## config.mk

```make
export PLATFORM = ihp-sg13g2
export DESIGN_NAME = seg7_capture
export DESIGN_NICKNAME = d
export VERILOG_FILES = /design/src/rtl/seg7_capture.sv
export SDC_FILE = /design/constraint.sdc
export NUM_CORES = 1
export LEC_CHECK = 0
export BUFFER_PORTS_ARGS = -buffer_cell sg13g2_buf_2
export CAP_MARGIN = 20
export CELL_PAD_IN_SITES_DETAIL_PLACEMENT = 0
export CELL_PAD_IN_SITES_GLOBAL_PLACEMENT = 2
export CORE_ASPECT_RATIO = 1.25
export CORE_UTILIZATION = 36
export DETAILED_ROUTE_END_ITERATION = 12
export PLACE_DENSITY_LB_ADDON = 0.1
export SYNTH_ARGS = -nofsm -noshare
export SYNTH_HDL_FRONTEND = slang
export SYNTH_SLANG_ARGS = --single-unit
```

## constraint.sdc

```tcl
create_clock -name clk -period 1.3 [get_ports clk]
set_input_delay 0.26 -clock clk [delete_from_list [all_inputs] [get_ports clk]]
set_output_delay 0.26 -clock clk [all_outputs]
set_load 0.005 [all_outputs]
```

## src/rtl/seg7_capture.sv

```systemverilog
// Receiving end of the multiplexed 7-segment display lines: synchronises, waits for a
// stable pattern, decodes the cathodes back to a 4-bit code and stores it per position.

module seg7_capture_slot (
    input  logic       clk,
    input  logic       reset_n,
    input  logic       load,
    input  logic [3:0] code,
    output logic [3:0] code_q,
    output logic       valid
);
    always_ff @(posedge clk or negedge reset_n) begin
        if (!reset_n) begin
            code_q <= 4'hF;
            valid  <= 1'b0;
        end else if (load) begin
            code_q <= code;
            valid  <= 1'b1;
        end
    end
endmodule

module seg7_capture #(
    parameter int STABLE_CYCLES = 4,
    parameter int CNT_W         = 3
) (
    input  logic        clk,
    input  logic        reset_n,
    input  logic [3:0]  anodes_in,
    input  logic [6:0]  cathodes_in,
    input  logic        err_clear,
    output logic [15:0] digits_out,
    output logic [3:0]  digit_valid,
    output logic        decode_err,
    output logic        frame_done
);
    localparam int NUM_POS = 4;
    localparam logic [CNT_W-1:0] CNT_MAX = CNT_W'(STABLE_CYCLES);
    localparam logic [CNT_W-1:0] CNT_ACC = CNT_W'(STABLE_CYCLES - 1);

    typedef struct packed {
        logic [3:0] anodes;
        logic [6:0] cathodes;
    } sample_t;

    typedef struct packed {
        logic       legal;
        logic [3:0] code;
    } dec_t;

    function automatic dec_t decode(input logic [6:0] c);
        dec_t d;
        d.legal = 1'b1;
        d.code  = 4'h0;
        case (c)
            7'b1000000: d.code = 4'h0;
            7'b1111001: d.code = 4'h1;
            7'b0100100: d.code = 4'h2;
            7'b0110000: d.code = 4'h3;
            7'b0011001: d.code = 4'h4;
            7'b0010010: d.code = 4'h5;
            7'b0000010: d.code = 4'h6;
            7'b1111000: d.code = 4'h7;
            7'b0000000: d.code = 4'h8;
            7'b0010000: d.code = 4'h9;
            7'b0100001: d.code = 4'hD;
            7'b0000110: d.code = 4'hE;
            7'b1111111: d.code = 4'hF;
            default:    d.legal = 1'b0;
        endcase
        return d;
    endfunction

    sample_t                    sync1, sync2, prev;
    logic [CNT_W-1:0]           cnt;
    logic [NUM_POS-1:0]         seen;
    logic [NUM_POS-1:0][3:0]    digits;
    logic [NUM_POS-1:0]         sel, load;
    logic                       stable, accept, single, set_err;
    dec_t                       dec;

    // Two flops for metastability, a third to compare consecutive synced samples
    always_ff @(posedge clk or negedge reset_n) begin
        if (!reset_n) begin
            sync1 <= '1;
            sync2 <= '1;
            prev  <= '1;
            cnt   <= '0;
        end else begin
            sync1 <= {anodes_in, cathodes_in};
            sync2 <= sync1;
            prev  <= sync2;
            if (!stable)
                cnt <= '0;
            else if (cnt != CNT_MAX)
                cnt <= cnt + 1'b1;
        end
    end

    assign stable = (sync2 == prev);
    // cnt saturates past CNT_ACC, so each stable run yields a single accept
    assign accept = stable && (cnt == CNT_ACC);
    assign sel    = ~sync2.anodes;
    assign single = (sel != '0) && ((sel & (sel - 4'd1)) == '0);
    assign dec    = decode(sync2.cathodes);

    assign load    = (accept && single && dec.legal) ? sel : '0;
    assign set_err = accept && (sel != '0) && (!single || !dec.legal);

    for (genvar k = 0; k < NUM_POS; k++) begin : g_pos
        seg7_capture_slot u_slot (
            .clk     (clk),
            .reset_n (reset_n),
            .load    (load[k]),
            .code    (dec.code),
            .code_q  (digits[k]),
            .valid   (digit_valid[k])
        );
    end

    assign digits_out = digits;

    always_ff @(posedge clk or negedge reset_n) begin
        if (!reset_n) begin
            seen       <= '0;
            frame_done <= 1'b0;
            decode_err <= 1'b0;
        end else begin
            frame_done <= 1'b0;
            if (load != '0) begin
                if (&(seen | load)) begin
                    seen       <= '0;
                    frame_done <= 1'b1;
                end else begin
                    seen <= seen | load;
                end
            end
            // A new error outranks a simultaneous clear
            if (set_err)
                decode_err <= 1'b1;
            else if (err_clear)
                decode_err <= 1'b0;
        end
    end
endmodule
```

# ---- Word-level counts from Yosys, hierarchy flattened
# Index checks and enable logic that the tools add are counted.
dict set report word_totals {
  in_bits 14
  wordCells 65
  output_inout_bits 22
  reg_bits 62
}
dict set report classes {
  reduce_logical 16
  n_addsub 2
  bitwise 3
  eq_ne 16
  n_mux 10
}
# cell n
set op_table {}
lappend op_table {{case mux 4 bit (12 select lines)} 1}
lappend op_table {{equality test 7 bit, second input constant} 4}
lappend op_table {{equality test 7 x 5 -> 1 bit, second input constant} 3}
lappend op_table {{equality test 7 x 6 -> 1 bit, second input constant} 3}
lappend op_table {{OR reduction 13 bit} 1}
lappend op_table {{equality test 11 bit} 1}
lappend op_table {{2-to-1 mux 4 bit} 2}
lappend op_table {{nonzero test 4 bit} 2}
lappend op_table {{equality test 7 x 2 -> 1 bit, second input constant} 1}
lappend op_table {{equality test 7 x 3 -> 1 bit, second input constant} 1}
lappend op_table {{logical NOT 7 bit} 1}
lappend op_table {{logical AND 1 bit} 6}
lappend op_table {{2-to-1 mux 3 bit} 2}
lappend op_table {{2-to-1 mux 1 bit} 5}
lappend op_table {{AND 4 bit} 1}
lappend op_table {{logical NOT 4 bit} 1}
lappend op_table {{inverter 4 bit} 1}
lappend op_table {{OR 4 bit} 1}
lappend op_table {{AND reduction 4 bit} 1}
lappend op_table {{subtractor 4 x 1 -> 4 bit, second input constant} 1}
lappend op_table {{adder 3 x 1 -> 3 bit, second input constant} 1}
lappend op_table {{equality test 3 x 2 -> 1 bit, second input constant} 1}
lappend op_table {{inequality test 3 bit, second input constant} 1}
lappend op_table {{logical NOT 1 bit} 2}
lappend op_table {{3 further kinds} 3}

# ---- Depth between registers and ports, before layout
# Gate-level depths: netlist of run 1.
dict set report depth {
  word_depth 12
  mapped_depth 8
  mapped_depth_nobuf 6
}

# ---- Modules after synthesis
# From an unflattened synthesis of run 1, not the netlist that was laid out.
dict set report unflattened {
  cells_unflattened 241
  area_unflattened_um2 4693.8
}
# mod n_inst seq_area_each_um2 area_each_um2 cells_each
set modules_own_cells {}
lappend modules_own_cells {seg7_capture 1 2057.5 3329.3 169}
lappend modules_own_cells {seg7_capture_slot 4 244.9 341.1 18}

# ---- Worst setup path before layout of run 1
# Ideal clock, no wire load.
dict set report synth_timing {
  path_type {reg-to-reg}
  from {reg sync2[3] (netlist name)}
  to {reg g_pos[3].u_slot.code_q[1]}
  stages_incl_launch_ff 9
  synth_period_minus_slack_ns 1.292
  arrival_ns 1.173
  setup_ns 0.119
  required_ns 1.181
  n_path_buf 2
  path_slack_ns 0.008
  cell_sequence {dfrbpq_1 buf_8 xor2_1 nor4_1 nand3_1 nor2_2 nand4_1 buf_4 mux2_1}
}
dict set report synth_between {
  elab_chain_cells 5
  word_cells_on_any_way 21
  cone_classes {eq/ne: 13; mux: 3; reduce/logical: 5}
}
# item line_no
set synth_lines {}
lappend synth_lines {{start: declaration} 74} ;# sample_t sync1, sync2, prev;
lappend synth_lines {{start signal: assignment} 91} ;# sync2 <= sync1;
lappend synth_lines {{equality test 7 bit, or another cell as far along} 55} ;# case (c)
lappend synth_lines {{OR reduction 13 bit (no line) / logical AND 1 bit (equally long branches)} n/a}
lappend synth_lines {{2-to-1 mux 1 bit / logical AND 1 bit (equally long branches)} {55, 107}}
lappend synth_lines {{logical AND 1 bit} 107} ;# assign load = (accept && single && dec.legal) ? sel : '0;
lappend synth_lines {{2-to-1 mux 4 bit} 107}
lappend synth_lines {{end signal: assignment} 17} ;# code_q <= code;
lappend synth_lines {{end: declaration} 9} ;# output logic [3:0] code_q,
# Several ways; a longest one is shown, not always the timed one.
# A chain may end at the register's enable or synchronous reset.

# ---- Worst setup path after layout of run 1
dict set report layout_timing {
  from {reg sync2[2] (netlist name)}
  to {reg g_pos[3].u_slot.code_q[0]}
}
# The elaborated chain is that of the path after synthesis.

==> results of run 1 <==
cells by family after synthesis:
group | count (synthesis)
xor+xnor | 13
simple gates | 65
compound gates | 13
flops | 62
buf+inv | 44
mux | 16
sequential cells by signal, summed over array words and instances (netlist names):
signal / cells
prev: 11
seen: 4
decode_err: 1
sync1: 11
cnt: 3
g_pos.u_slot.valid: 4
sync2: 11
g_pos.u_slot.code_q: 16
frame_done: 1
Yosys cell counts, drive strengths merged, types with 2 or more instances:
cell | n | share of area
a21oi | 9 | 0.018
and2 | 3 | 0.0059
buf | 12 | 0.035
dfrbpq | 62 | 0.66
inv | 32 | 0.038
mux2 | 16 | 0.063
nand2 | 12 | 0.019
nand2b | 6 | 0.012
nand3 | 6 | 0.012
nand4 | 3 | 0.0071
nor2 | 4 | 0.0071
nor2b | 2 | 0.0040
nor3 | 8 | 0.016
nor4 | 11 | 0.026
o21ai | 3 | 0.0059
or2 | 3 | 0.0059
or3 | 2 | 0.0055
or4 | 2 | 0.0063
xnor2 | 2 | 0.0063
xor2 | 11 | 0.035
through the flow:
step	hold WS, ns	instance area [µm²]	utilization
3_3_place_gp	0.1836	5235	0.4183
3_5_place_dp	0.1842	5235	0.4183
2_1_floorplan	0.1836	4592	-
6_report	0.03419	5850	0.4675
5_1_grt	0.002139	5850	0.4675
4_1_cts	0.02247	5773	0.4614
what timing repair did:
action                                 in CTS  in global routing
resized for setup                          17                  3
endpoints found under the hold margin       0                  2
setup endpoints to repair                  25                 26
setup buffers                               7                  3
pin swaps                                   8                  6
hold buffers                                0                  2
layout by cell type, fill, tap and decap left out, types with 2 or more instances in the layout:
master	Yosys	routed
dfrbpq_1	62	57
buf_1	4	50
buf_2	2	44
inv_1	32	34
buf_8	3	17
mux2_1	16	16
nand2_1	12	11
xor2_1	11	11
a21oi_1	9	9
nor4_2	0	8
nor3_1	8	7
buf_4	3	7
nand3_1	6	6
nand2b_1	6	6
dfrbpq_2	0	5
nor4_1	11	3
or2_1	3	3
and2_1	3	3
o21ai_1	3	3
nor2_1	3	3
nand4_1	3	3
or4_1	2	2
or3_1	2	2
xnor2_1	2	2
dlygate4sd3_1	0	2
routing by layer:
metal,global-route usage,part of all wire
Metal3,0.07854,0.41
Metal5,0,0
Metal2,0.1285,0.59
Metal4,0,0.0046
worst paths after layout:
| path | startpoint | to | slack [ns] |
|---|---|---|---|
| worst min register to register | sync1[2] | sync2[2] | 0.19 |
| worst max register to register | sync2[2] | g_pos[3].u_slot.code_q[0] | 0.03 |
| max in group asynchronous | reset_n | g_pos[1].u_slot.code_q[1] | 0.78 |
| worst min-delay path | anodes_in[0] | sync1[7] | 0.03 |
| min in group asynchronous | reset_n | sync1[7] | 0.18 |
| worst max-delay path | sync2[2] | g_pos[3].u_slot.code_q[0] | 0.03 |
cell type report:
class	instances	area [µm²]	share of cell area
multi-input cells	107	1321	0.2258
flip-flops and latches	62	3046	0.5208
clock inverters	2	10.89	0.001861
repair buffers	103	905.4	0.1548
inverters	32	174.2	0.02978
clock buffers	17	391.9	0.06700
power groups by stage:
stage | sequential, mW | clock (mW) | combinational, mW
global route | 2.62 | 1.57 | 0.163
CTS | 2.62 | 1.48 | 0.142
floorplan | 2.63 | 0 | 0.0590
detailed placement | 2.63 | 0 | 0.134
global placement | 2.63 | 0 | 0.133
finish | 2.62 | 1.43 | 0.145
critical path, delay by kind of cell, from the launching register on:
kind	cells	cell delay (ns)
xor gates and xnor gates	1	0.11
buffers and inverters	1	0.13
DFF	1	0.21
muxes	1	0.14
and+or+nand+nor	4	0.57
==> reports/qor.yml, run 1 <==
timing:
  period_share: 0.9808
  skew_ns: 0.002192
  finalCriticalPeriod_ns: 1.275
  hold_violations: 0
  max_freq_mhz: 784.3
  tightest_slew_ns: 0.2292
  tns_ns: 0
  drv_fanout: 1
  final-max-slew-violation-count: 0
  slew_headroom: 0.9086
  setup_slack_ns: 0.02502
  rsz0062_at_grt: "yes"
  setup_viol_count_final: 0
synthesis:
  yosysUniqueCellTypes: 28
  synth_comb_area_leader: "simple AND/OR/NAND/NOR gates"
  synth-seq-cells: 62
  ys_seq_area_frac: 0.6614
  yosysWarnings: 1
  syn_area_mm2: 0.004592
  synthFlopType: "dfrbpq_1"
  synth.mux.area_fraction: 0.06322
  yosys.area_share.simple: 0.1351
  synth-compound-area-share: 0.02607
  synth_cells: 213
  avgSynthCellArea_um2: 21.56
  synth_xor_area_frac: 0.04109
  synth_nets: 227
route:
  wl_metal3_um: 2938
  metal4RoutedLength_um: 33
  viasPerCell: 5.303
  wl_per_cell_um: 22.25
  drt-total-wl_um: 7187
  drt_pass1_iterations: 4
  drc: 0
  drt_iter0_drc: 63
  drtAntennaViolNets: 0
  vias: 1713
  wl_metal2_um: 4215
outcome:
  run_status: "finished, violations left"
  violations: "max-fanout violations"
clock_network:
  htreeDepth: 4
  numCtsBuffers: 17
  clock_latency_ns: 0.33
  cts_tree: "built"
  clk_pin_slew_ns: 0.03
  clock_path_buffers: 2
  clockRootBuffer: "buf_4"
  clock_sinks: 62
floorplan:
  die_y_um: 161.3
  tap_cells: 0
  core_area_mm2: 0.01251
  ios: 36
  start_util: 0.3670
  dieArea_mm2: 0.02194
  rows: 33
  dieWidth_um: 136.0
pwr:
  switching_share: 0.1426
  power.density_mw_per_mm2: 716.9
  peakVddDrop_mv: 7.478
  p_int_mw: 3.595
  p_clk_frac: 0.342
  p_total_mw: 4.194
  power.leakage_nw: 450.6
  p_comb_frac: 0.035
  seqPwrFrac: 0.624
  switching_power_mw: 0.5982
setup_path:
  slowest_stage: "dfrbpq_1"
  cp-start-kind: "register"
  cp-end-kind: "register"
  crit_required_ns: 1.51
  cp_max_fo: 6
  r2r_cells: 7
  path_cells: "xor2_1 -> nor4_1 -> nand3_1 -> nor2_2 -> nand4_1 -> buf_4 -> mux2_1"
  critPathKind: "register to register"
  worstPathArrival_ns: 1.48
  slowest_delay_ns: 0.21
place:
  portBuffers: 35
  gp_congestion: 0.4604
  dpl_worst_slack_ns: -0.1157
  dp_hpwl_um: 5408
  dp.cells: 294
global_route:
  grt_max_degree: 17
  grt_pass1_wl_um: 11900
  grtUsageTotal: 0.05061
  grt_overflow_total: 0
  grt_pass1_vias: 1884
  antenna_found_initial: 0
final_layout:
  finish.net_count: 337
  diodes: 0
  post_layout_nonfiller_instances: 323
  drive_gt1_frac: 0.2632
  syn2layout_area_growth_pct: 27.38
  n_fill_cell: 731
min_path:
  worst_hold_path_type: "primary input to register"
  hold_depth: 2
job:
  drv_cap: 0
No activity file was read; power rests on OpenSTA's default activity.
==> inputs of run 2 (changes only) <==
--- a/config.mk
+++ b/config.mk
@@ -5,12 +5,13 @@
 export SDC_FILE = /design/constraint.sdc
 export NUM_CORES = 1
 export LEC_CHECK = 0
+export ABC_AREA = 1
 export BUFFER_PORTS_ARGS = -buffer_cell sg13g2_buf_2
 export CAP_MARGIN = 20
 export CELL_PAD_IN_SITES_DETAIL_PLACEMENT = 0
 export CELL_PAD_IN_SITES_GLOBAL_PLACEMENT = 2
 export CORE_ASPECT_RATIO = 1.25
-export CORE_UTILIZATION = 36
+export CORE_UTILIZATION = 35
 export DETAILED_ROUTE_END_ITERATION = 12
 export PLACE_DENSITY_LB_ADDON = 0.1
 export SYNTH_ARGS = -nofsm -noshare
==> run 2 against run 1 <==
Against the previous run: sequential share of layout area down 3.3 points; the flow finishes with violations (max-fanout violations, negative setup slack); area after synthesis is 0.67% higher; critical path type unchanged; critical path depth rose by 6; register-to-register slack worse by 0.11 ns; total power rose by 0.33%.
==> reports/qor.yml, run 2 <==
synthesis:
  ys_seq_area_frac: 0.6570
  synth_cells: 254
  avgSynthCellArea_um2: 18.20
  synthTopCellsByCount: "dfrbpq_1, inv_1, nand2_1"
  yosysWarnings: 1
  synth_area_leaders: "dfrbpq_1, nand2_1, inv_1"
  synthFlopType: "dfrbpq_1"
  syn_area_mm2: 0.004623
  yosysMostFrequentCell: "dfrbpq_1"
  yosys.area.top_type: "dfrbpq_1"
  yosysTopAreaCellShare: 0.6570
  yosysUniqueCellTypes: 24
  synth-seq-cells: 62
  synth_nets: 268
route:
  drc: 0
  drt-total-wl_um: 7713
  drt_pass1_iterations: 4
  viasPerCell: 4.916
  drt_iter0_drc: 52
  wl_per_cell_um: 19.63
  vias: 1932
  drtAntennaViolNets: 0
clock_network:
  clockRootBuffer: "buf_4"
  clock_path_buffers: 2
  cts_hold_buf: 0
  htreeDepth: 4
  clock_latency_ns: 0.33
  numCtsBuffers: 17
  clk_pin_slew_ns: 0.03
  cts_tree: "built"
  clock_sinks: 62
final_layout:
  stdcell_area_mm2: 0.006251
  largest_register_ffs: 16
  final_common_cell: "buf_1"
  largest_register: "g_pos.u_slot.code_q"
  post_layout_nonfiller_instances: 393
  finish.net_count: 407
  fin_util: 0.4901
  diodes: 0
  final_cell_mix: "buf_1, dfrbpq_1, buf_2"
  syn2layout_area_growth_pct: 35.20
  drive_gt1_frac: 0.2977
  n_fill_cell: 779
setup_path:
  slowest_delay_ns: 0.21
  critPathBufInv: 3
  slowest_stage: "dfrbpq_2"
  critPathTopFamily: "simple AND/OR/NAND/NOR gates"
  worstPathArrival_ns: 1.60
  path_cells: "buf_2 -> inv_1 -> nor2_2 -> nand3_1 -> nand2_2 -> nor2_1 -> nand3_1 -> buf_1 -> nand3_1 -> a21oi_2 -> nand3_1 -> nor2b_2 -> nor2b_1"
  crit_top_cell: "nand3_1"
  critPathKind: "register to register"
  cp_max_fo: 6
  cp-start-kind: "register"
  crit_required_ns: 1.51
  cp-end-kind: "register"
place:
  dp_hpwl_um: 5470
  dp.cells: 340
  portBuffers: 35
  place_area_mm2: 0.005322
  gp_congestion: 0.4722
outcome:
  run_status: "finished, violations left"
  violations: "max-fanout violations, negative setup slack"
timing:
  finalCriticalPeriod_ns: 1.384
  setup_viol_count_final: 20
  skew_ns: 0.002158
  slew_headroom: 0.9056
  rsz0062_at_grt: "yes"
  hold_violations: 0
  setup_slack_ns: -0.08409
  final-max-slew-violation-count: 0
  tightest_slew_ns: 0.2367
  period_share: 1.065
  max_freq_mhz: 722.5
  drv_fanout: 1
floorplan:
  ios: 36
  dieArea_mm2: 0.02253
  start_util: 0.3625
  tap_cells: 0
  dieWidth_um: 137.8
  die_y_um: 163.5
  core_area_mm2: 0.01275
  rows: 33
pwr:
  power.density_mw_per_mm2: 673.1
  power.leakage_nw: 438.4
  p_total_mw: 4.208
  peakVddDrop_mv: 5.836
global_route:
  grt_max_degree: 17
  grt_pass1_vias: 1992
  grt_pass1_wl_um: 12050
  grt_overflow_total: 0
  antenna_found_initial: 0
  grtUsageTotal: 0.04952
job:
  drv_cap: 0
min_path:
  worst_hold_path_type: "primary input to register"
run 2: cell type report:
class | instances | area (µm²) | share of cell area
Sequential cell | 62 | 3050 | 0.4880
Multi-Input combinational cell | 139 | 1352 | 0.2163
Timing Repair Buffer | 128 | 1198 | 0.1916
Inverter | 45 | 248.6 | 0.03977
Clock buffer | 17 | 391.9 | 0.06270
Clock inverter | 2 | 10.89 | 0.001742
run 2: layer usage:
layer   vias to the layer above  track usage  wire length, µm
Metal5                        -            0                0
Metal4                        0            0              103
Metal3                       17      0.07385             3115
Metal2                      810       0.1325             4494
Metal1                     1105            -                -
run 2: report_power, final:
part	total [mW]	switching, mW	internal [mW]
logic	0.147	0.0796	0.0670
registers	2.62	0.0202	2.60
clock network	1.44	0.511	0.929
total	4.21	0.611	3.60
run 2: what timing repair did:
item | 4_1_cts | 5_1_grt
setup buffers | 22 | 13
setup endpoints to repair | 24 | 26
resized for setup | 29 | 25
pin swaps | 14 | 21
run 2: final timing paths:
| kind | startpoint | to | slack [ns] | cells past startpoint |
|---|---|---|---|---|
| setup / recovery | sync2[6] | seen[0] | -0.08 | 13 |
| hold / removal | cathodes_in[3] | sync1[3] | 0.03 | 2 |
| setup reg to reg | sync2[6] | seen[0] | -0.08 | 13 |
| hold reg to reg | sync1[5] | sync2[5] | 0.19 | 0 |
| max in group asynchronous | reset_n | cnt[2] | 0.78 | 3 |
| min in group asynchronous | reset_n | sync1[5] | 0.16 | 1 |
run 2: cell families after synthesis:
kind of cell,count (synthesis),share of synthesized area
flops,62,0.6570
simple gates,103,0.1903
compound gates,25,0.04906
xor+xnor,11,0.03454
buf+inv,53,0.06907
run 2: through the flow:
step / setup TNS, ns / hold WS [ns] / setup WS [ns]
6_report: -0.8555 / 0.03474 / -0.08409
5_1_grt: -3.685 / 0.006726 / -0.2234
4_1_cts: -0.4304 / 0.01537 / -0.05425
3_5_place_dp: -2.738 / 0.1842 / -0.1689
3_3_place_gp: -3.144 / 0.1842 / -0.1828
2_1_floorplan: 0 / 0.1836 / 0.03257
